--- src/rtl/wb_test_slave_if.sv ---
// Wishbone classic bus bundle between a random-traffic master and the test slave.
interface wb_test_slave_if;
    logic [31:0] dat_w;
    logic [31:0] dat_r;
    logic [31:0] adr;
    logic        we;
    logic [3:0]  sel;
    logic        cyc;
    logic        stb;
    logic        ack;

    modport master (
        output dat_w, adr, we, sel, cyc, stb,
        input  dat_r, ack
    );

    modport slave (
        input  dat_w, adr, we, sel, cyc, stb,
        output dat_r, ack
    );
endinterface

--- src/rtl/wb_test_slave.sv ---
// Wishbone classic test slave: small word memory, LFSR-driven wait states,
// transfer counters, sticky protocol-violation and quota-reached flags.
module wb_test_slave #(
    parameter int unsigned id      = 0,
    parameter int unsigned aw_mem  = 4,
    parameter int unsigned p       = 4,
    parameter int unsigned nreads  = 10,
    parameter int unsigned nwrites = 10
) (
    input  logic                  sys_clk,
    input  logic                  sys_rst,
    wb_test_slave_if.slave        bus,
    output logic                  err,
    output logic                  tend
);

    localparam int unsigned MEM_WORDS = 1 << aw_mem;
    localparam logic [15:0] SEED_RAW  = 16'hACE1 ^ 16'(id);
    localparam logic [15:0] SEED      = (SEED_RAW == 16'd0) ? 16'd1 : SEED_RAW;
    localparam logic [15:0] P_DIV     = 16'(p);

    typedef enum logic [1:0] {
        ST_IDLE = 2'd0,
        ST_WAIT = 2'd1,
        ST_ACK  = 2'd2
    } state_t;

    state_t              r_state;
    state_t              w_state_nxt;
    logic                w_latch;
    logic                w_go;
    logic                w_hit;
    logic                w_viol;
    logic                w_fb;
    logic [aw_mem-1:0]   w_idx;

    logic [31:0]         r_req_adr;
    logic [31:0]         r_req_dat;
    logic                r_req_we;
    logic [3:0]          r_req_sel;
    logic [31:0]         r_mem [MEM_WORDS];
    logic [15:0]         r_lfsr;
    logic [31:0]         r_rcount;
    logic [31:0]         r_wcount;
    logic                r_ack;
    logic [31:0]         r_dat_r;
    logic                r_err;
    logic                r_tend;

    assign w_fb   = r_lfsr[15] ^ r_lfsr[13] ^ r_lfsr[12] ^ r_lfsr[10];
    assign w_hit  = (r_lfsr % P_DIV) == 16'd0;
    assign w_idx  = r_req_adr[aw_mem-1:0];

    // Any of: strobe outside a cycle, request changed while waiting, strobe dropped mid-wait.
    assign w_viol = (bus.stb && !bus.cyc) ||
                    ((r_state == ST_WAIT) && bus.cyc && bus.stb &&
                     ((bus.adr != r_req_adr) || (bus.we != r_req_we) ||
                      (bus.sel != r_req_sel) || (bus.dat_w != r_req_dat))) ||
                    ((r_state == ST_WAIT) && bus.cyc && !bus.stb);

    always_ff @(posedge sys_clk) begin
        if (sys_rst) r_state <= ST_IDLE;
        else         r_state <= w_state_nxt;
    end

    // Abort on cyc drop takes priority over a wait-state hit.
    always_comb begin
        w_state_nxt = r_state;
        w_latch     = 1'b0;
        w_go        = 1'b0;
        case (r_state)
            ST_IDLE: begin
                if (bus.cyc && bus.stb) begin
                    w_latch     = 1'b1;
                    w_state_nxt = ST_WAIT;
                end
            end
            ST_WAIT: begin
                if (!bus.cyc) begin
                    w_state_nxt = ST_IDLE;
                end else if (w_hit) begin
                    w_go        = 1'b1;
                    w_state_nxt = ST_ACK;
                end
            end
            ST_ACK:  w_state_nxt = ST_IDLE;
            default: w_state_nxt = ST_IDLE;
        endcase
    end

    always_ff @(posedge sys_clk) begin
        if (sys_rst) begin
            r_req_adr <= '0;
            r_req_dat <= '0;
            r_req_we  <= 1'b0;
            r_req_sel <= '0;
            r_mem     <= '{default: '0};
            r_lfsr    <= SEED;
            r_rcount  <= '0;
            r_wcount  <= '0;
            r_ack     <= 1'b0;
            r_dat_r   <= '0;
            r_err     <= 1'b0;
            r_tend    <= 1'b0;
        end else begin
            if (w_latch) begin
                r_req_adr <= bus.adr;
                r_req_dat <= bus.dat_w;
                r_req_we  <= bus.we;
                r_req_sel <= bus.sel;
            end
            if (r_state == ST_WAIT) r_lfsr <= {r_lfsr[14:0], w_fb};
            r_ack   <= w_go;
            r_dat_r <= (w_go && !r_req_we) ? r_mem[w_idx] : 32'd0;
            if (w_go && r_req_we) begin
                for (int i = 0; i < 4; i++) begin
                    if (r_req_sel[i]) r_mem[w_idx][8*i +: 8] <= r_req_dat[8*i +: 8];
                end
                r_wcount <= r_wcount + 32'd1;
            end
            if (w_go && !r_req_we) r_rcount <= r_rcount + 32'd1;
            if (w_viol) r_err <= 1'b1;
            if ((r_rcount >= 32'(nreads)) && (r_wcount >= 32'(nwrites))) r_tend <= 1'b1;
        end
    end

    assign bus.ack   = r_ack;
    assign bus.dat_r = r_dat_r;
    assign err       = r_err;
    assign tend      = r_tend;

endmodule
--- src/flat_wrapper.sv ---
// flat-port wrapper written by rule: the top's interface ports become plain ports
module wb_test_slave_flat 
#(
    parameter int unsigned id      = 0,
    parameter int unsigned aw_mem  = 4,
    parameter int unsigned p       = 4,
    parameter int unsigned nreads  = 10,
    parameter int unsigned nwrites = 10
)
  (sys_clk, sys_rst, err, tend, bus_dat_w, bus_adr, bus_we, bus_sel, bus_cyc, bus_stb, bus_dat_r, bus_ack);
  wb_test_slave_if bus_i ();
  input  logic sys_clk;
  input  logic sys_rst;
  output logic err;
  output logic tend;
  input wire logic [$bits(bus_i.dat_w)-1:0] bus_dat_w;
  input wire logic [$bits(bus_i.adr)-1:0] bus_adr;
  input wire logic [$bits(bus_i.we)-1:0] bus_we;
  input wire logic [$bits(bus_i.sel)-1:0] bus_sel;
  input wire logic [$bits(bus_i.cyc)-1:0] bus_cyc;
  input wire logic [$bits(bus_i.stb)-1:0] bus_stb;
  output wire logic [$bits(bus_i.dat_r)-1:0] bus_dat_r;
  output wire logic [$bits(bus_i.ack)-1:0] bus_ack;
  assign bus_i.dat_w = bus_dat_w;
  assign bus_i.adr = bus_adr;
  assign bus_i.we = bus_we;
  assign bus_i.sel = bus_sel;
  assign bus_i.cyc = bus_cyc;
  assign bus_i.stb = bus_stb;
  assign bus_dat_r = bus_i.dat_r;
  assign bus_ack = bus_i.ack;
  wb_test_slave #(.id(id), .aw_mem(aw_mem), .p(p), .nreads(nreads), .nwrites(nwrites)) u_core (.sys_clk(sys_clk), .sys_rst(sys_rst), .bus(bus_i), .err(err), .tend(tend));
endmodule
--- config.mk ---
export PLATFORM = asap7
export DESIGN_NAME = wb_test_slave_flat
export DESIGN_NICKNAME = d
export VERILOG_FILES = /design/src/rtl/wb_test_slave_if.sv /design/src/rtl/wb_test_slave.sv /design/src/flat_wrapper.sv
export SDC_FILE = /design/constraint.sdc
export NUM_CORES = 2
export LEC_CHECK = 0
export BUFFER_PORTS_ARGS = -buffer_cell BUFx4_ASAP7_75t_R
export CORE_MARGIN = 1
export CORE_UTILIZATION = 60
export CORNER = TC
export DETAILED_ROUTE_END_ITERATION = 16
export PLACE_DENSITY = 0.89
export SYNTH_ARGS = -nofsm -noshare
export SYNTH_HDL_FRONTEND = slang
export SYNTH_SLANG_ARGS = --single-unit
--- constraint.sdc ---
# times in ps, capacitances in fF
create_clock -name sys_clk -period 410 [get_ports sys_clk]
set_input_delay 61.5 -clock sys_clk [delete_from_list [all_inputs] [get_ports sys_clk]]
set_output_delay 61.5 -clock sys_clk [all_outputs]
set_load 0.5 [all_outputs]
After elaboration in Yosys (flattened, before gate mapping)
Index checks and enable logic that the tools add are counted.
{"block": "totals", "register_bits": 698}
{"block": "classes", "n_addsub": 2, "n_mux": 34, "bitwise": 5, "n_eq_ne": 7, "magnitude_cmp": 4, "reduce_logical": 22}
{"op": "$mux 512", "n": 10}
{"op": "$bwmux 512", "n": 4}
{"op": "$demux 32 s4", "n": 4}
{"op": "$bmux 32 s4", "n": 1}
{"op": "$mux 32", "n": 3}
{"op": "$add 32x1->32 const B", "n": 2}
{"op": "$ge 32x4->1 const B", "n": 2}
{"op": "$ne 32x32->1", "n": 2}
{"op": "$mux 24", "n": 1}
{"op": "$logic_not 16->1", "n": 1}
{"op": "$mux 16", "n": 1}
{"op": "$logic_and 1x1->1", "n": 10}
{"op": "$mux 8", "n": 1}
{"op": "$mux 2", "n": 3}
{"op": "$ge 5x5->1 const B", "n": 1}
{"op": "$logic_or 1x1->1", "n": 5}
{"op": "$lt 5x1->1 const B", "n": 1}
{"op": "$mux 1", "n": 5}
{"op": "$not 4->5", "n": 1}
{"op": "$ne 4x4->1", "n": 1}
{"op": "$pmux 2 s2", "n": 1}
{"op": "$logic_not 1->1", "n": 3}
{"op": "$ne 3x2->1 const B", "n": 1}
{"op": "$xor 1x1->1", "n": 3}
{"op": "other kinds (7)", "n": 7}

Depth between registers and ports, before layout
{"block": "depth", "depth_word": 19, "depth_mapped": 10, "depth_no_buf": 6}

Worst setup path after synthesis
OpenSTA, ideal clock, no wires.
{"block": "synth_timing", "path_type": "register to register", "from": "register u_core.r_lfsr[0]", "to": "register u_core.r_wcount[26]", "setup_ps": 17.1, "path_slack_ps": 58.8, "t_arrival_ps": 334.1, "n_path_buf": 2, "required_ps": 392.9, "path_stages_with_launch": 9, "cell_sequence": "DFFHQNx1 -> NAND2x2 -> OR5x1 -> BUFx3 -> OR5x1 -> BUFx3 -> OR4x1 -> XOR2x2 -> AND2x2"}
{"block": "synth_between", "elab_chain_len": 5}
{"item": "start: declaration", "line": "wb_test_slave.sv:42", "text": "logic [15:0] r_lfsr;"}
{"item": "start signal: assignment", "line": "wb_test_slave.sv:112", "text": "if (r_state == ST_WAIT) r_lfsr <= {r_lfsr[14:0], w_fb};"}
{"item": "$logic_not 16->1", "line": "wb_test_slave.sv:51", "text": "assign w_hit = (r_lfsr % P_DIV) == 16'd0;"}
{"item": "$mux 1", "line": "wb_test_slave.sv:81", "text": "end else if (w_hit) begin"}
{"item": "$mux 1", "line": "wb_test_slave.sv:79", "text": "if (!bus.cyc) begin"}
{"item": "$mux 1", "line": "wb_test_slave.sv:71", "text": "case (r_state)"}
{"item": "$logic_and 1x1->1", "line": "wb_test_slave.sv:115", "text": "if (w_go && r_req_we) begin"}
{"item": "end signal: assignment", "line": "wb_test_slave.sv:119", "text": "r_wcount <= r_wcount + 32'd1;"}
{"item": "end: declaration", "line": "wb_test_slave.sv:44", "text": "logic [31:0] r_wcount;"}
Every way passes these cells.
A chain may end at the register's enable or synchronous reset.

Final worst setup path
{"block": "layout_timing", "from": "register u_core.r_req_adr[1]", "to": "register u_core.r_dat_r[17], in the netlist u_core.bus.dat_r[17]"}
{"block": "layout_between", "elab_chain_len": 4}
{"item": "start: declaration", "line": "wb_test_slave.sv:37", "text": "logic [31:0] r_req_adr;"}
{"item": "start signal: assignment", "line": "wb_test_slave.sv:107", "text": "r_req_adr <= bus.adr;"}
{"item": "$not 4->5 (not written as such)", "line": "wb_test_slave.sv:114", "text": "r_dat_r <= (w_go && !r_req_we) ? r_mem[w_idx] : 32'd0;"}
{"item": "$bmux 32 s4", "line": "wb_test_slave.sv:114"}
{"item": "$mux 32 (not written as such) (2 in series)", "line": "wb_test_slave.sv:114"}
{"item": "end signal: assignment", "line": "wb_test_slave.sv:114"}
{"item": "end: declaration", "line": "wb_test_slave.sv:46", "text": "logic [31:0] r_dat_r;"}
Every way passes these cells. The select of a mux whose other input is x is not followed.

==> impl_metrics.py <==
metrics = {
    "logic_synthesis": {
        "post_synth_and_or_nand_nor_area_fraction_pct": 24.5,
        "seq_area_frac_synth_pct": 41.6,
        "ys_async_sr_fraction_pct": 0,
        "synth-xor-area-share_pct": 2.36,
        "ys.warnings.count": 1,
        "synth.net_count": 3849,
        "ys_top_cells_by_count": "NAND2x1 (857), OA211x2 (848), DFFHQNx1 (698), INVx1 (340), BUFx2 (304)",
        "largest_family_of_logic_cells_by_synthesized_area": "simple AND/OR/NAND/NOR gates",
        "synthesis.area_per_instance_um2": 0.130,
        "synth_ff_type": "DFFHQNx1",
        "synth.largest_area_cell": "DFFHQNx1",
        "syn-instance-count": 3776,
        "synth_compound_gate_area_share_pct": 22.4,
        "synth_top_area_share_pct": 41.6,
        "yosys.area_share.adder_pct": 0,
        "post-synth-top-count-cell": "NAND2x1",
        "ys_types": 30,
        "synth_top_cells_by_area": "DFFHQNx1 (42%), OA211x2 (20%), NAND2x1 (15%)",
        "ys_seq_elements": 698,
        "syn_area_um2": 489,
    },
    "sta": {
        "grt_setup_unrepaired": "false",
        "timing_max_transition_violations_final": 0,
        "setup-violations-final": 0,
        "slew_headroom_pct": 24.7,
        "finalWorstPathRequiredPeriod_ps": 395,
        "timing.final.hold_violations": 0,
        "fin_setup_tns_ps": 0,
        "worst_pin_slew_ps": 241,
        "timing.final.crit_share_pct": 96.3,
        "fin_worst_skew_ps": 11.9,
        "achievable-frequency_ghz": 2.53,
    },
    "critical_path": {
        "end_kind": "flop",
        "cp-start-kind": "flop",
        "worst_ep_required_time_ps": 488,
        "critical_path.max_fanout": 96,
        "timing.reg2reg.setup_slack_ps": 15,
        "arrival_ps": 473,
        "critical_path_class": "flop to flop",
    },
    "floorplan": {
        "num_rows": 105,
        "die_height_um": 30.6,
        "initial_core_util_pct": 60.5,
        "total_die_area_um2": 934,
        "die_w_um": 30.6,
        "design.portCount": 108,
        "fp.coreArea_um2": 808,
    },
    "global_routing": {
        "first_global_vias": 29100,
        "pin_count_of_the_biggest_net_entering_global_routing": 116,
        "globalRouteOverflowTotal": 0,
        "grt_first_pass_wirelength_mm": 15.0,
        "global_route_usage_over_all_layers_pct": 12.1,
    },
    "cells_and_area": {
        "drive_gt1_share_pct": 37.0,
        "antennaDiodeCount": 0,
        "syn2layout_area_growth_pct": 3.14,
        "layout.filler_cells": 3717,
        "layout.core_utilization_pct": 62.4,
        "regArea_um2": 204,
        "final-instance-count-excl-fill": 3951,
        "finish.net_count": 3733,
        "multi_input_area_um2": 241,
    },
    "drt": {
        "wl_per_cell_um": 2.46,
        "detailroute.via_count": 33600,
        "via_per_inst": 8.50,
        "route.detailed.drc": 0,
        "drtAntennaViolNets": 0,
        "dr_wl_m3_mm": 4.73,
        "drt_first_pass_iters": 4,
        "drt-m2-wl_mm": 3.46,
        "iteration_0_drc_count_of_the_detailed_router": 1311,
        "m4RoutedLength_mm": 1.40,
        "routed_wirelength_mm": 9.72,
    },
    "power": {
        "comb_power_share_pct": 10.3,
        "net-switching-power_w": 0.000957,
        "power.ir.vdd_worst_uv": 5090,
        "internal_power_w": 0.00294,
        "power.static_leakage_nw": 499,
        "p_sw_share_pct": 24.6,
        "cellPowerDensity_nw_per_um2": 7720,
        "power.clock.fraction_pct": 36.9,
        "power.sequential.fraction_pct": 52.9,
    },
    "clocking": {
        "clk_pin_slew_ps": 18,
        "clk_path_buf_depth": 3,
        "clk-insertion-delay-late_ps": 98,
        "cts_root_buffer": "BUFx8",
        "cts.repair.resized": 0,
        "cts-buffers-inserted": 37,
        "numClockSinks": 698,
        "clock_tree.htree_level_count": 2,
        "tritoncts": "done",
    },
    "placement": {
        "port-buffer-count": 107,
        "post-place-cells": 3832,
        "hpwl_mm": 6.09,
        "place.gp.congestion": 0.563,
    },
    "status": {
        "result_of_the_run": "finished clean",
    },
    "hold_path": {
        "worstHoldPathType": "input port to flop",
    },
    "flow_run": {
        "cap_violations": 0,
    },
}
per-layer routing:
metal,up-vias,part of all wire (%),GRT usage (%)
M1,12700,-,-
M2,18000,36,30.5
M3,2701,49,24.1
M4,139,14,2.75
M5,2,1.3,1.30
M6,0,0.021,0
M7,-,0,0
state kept, by name, summed over array words and instances (netlist names), 2 cells and up:
register          flops
u_core.bus.dat_r     32
u_core.r_lfsr        16
u_core.r_mem        512
u_core.r_rcount      32
u_core.r_req_adr     32
u_core.r_req_dat     32
u_core.r_req_sel      4
u_core.r_state        2
u_core.r_wcount      32
worst max-delay path: stages, from the launching register on:
cell	delay, ps
DFFHQNx3	73
BUFx6f	34
BUFx10	45
NAND2x1	44
OA211x2	34
OR3x1	20
AND3x1	25
OA21x2	23
power groups by stage:
stage	registers [W]	logic, W	clock network (W)
after floorplan	0.00213	0.000327	0
after global routing	0.00206	0.000413	0.00149
after detailed placement	0.00213	0.000382	0
after global placement	0.00213	0.000379	0
after CTS	0.00206	0.000388	0.00144
final	0.00206	0.000400	0.00144
cells by family after synthesis:
| group | count (synthesis) |
|---|---|
| buffers and inverters | 716 |
| XOR/XNOR | 72 |
| flip-flops | 698 |
| AND/OR/NAND/NOR | 1350 |
| AO/OA/AOI/OAI | 940 |
layout make-up:
| cell class | instances | share of cell area [%] |
|---|---|---|
| multi-input cells | 2362 | 47.8 |
| flip-flops and latches | 698 | 40.4 |
| repair buffers | 221 | 4.35 |
| inverters | 340 | 2.96 |
| clock buffers | 53 | 2.72 |
| well taps | 263 | 1.52 |
| clock inverters | 14 | 0.324 |
per-stage QoR:
stage               total power (W)  worst slack (ps)  area, um^2  hold slack [ps]
finish                      0.00390              15.2         505             4.33
global route                0.00396              29.5         505           0.0587
CTS                         0.00389              39.1         503            0.151
detailed placement          0.00252              35.0         485             65.6
global placement            0.00251              40.5         485             65.2
floorplan                   0.00245              58.8         489             62.9
repair_timing:
item / CTS / global route
endpoints found under the hold margin: 34 / 21
setup buffers: 0 / 0
hold buffers: 31 / 21
placed cells by master (no fill, tap or decap), drive strengths merged, types with 38 or more instances in the layout:
cell	instances
BUF	274
OR2	61
OA211	848
NAND2	858
OR3	201
INV	353
AND3	90
DFFHQN	698
OA21	38
XOR2	63
final timing paths:
kind                                         start                           endpoint  depth (start not counted)
hold / removal                       bus_dat_w[15]  u_core.r_req_dat[15]$_SDFFE_PP0P_                          2
setup reg to reg  u_core.r_req_adr[1]$_SDFFE_PP0P_    u_core.bus.dat_r[17]$_SDFF_PP0_                          7
setup / recovery  u_core.r_req_adr[1]$_SDFFE_PP0P_    u_core.bus.dat_r[17]$_SDFF_PP0_                          7
hold reg to reg    u_core.r_rcount[0]$_SDFFE_PP0P_    u_core.r_rcount[0]$_SDFFE_PP0P_                          2
Power figures use the tool's default switching activity.
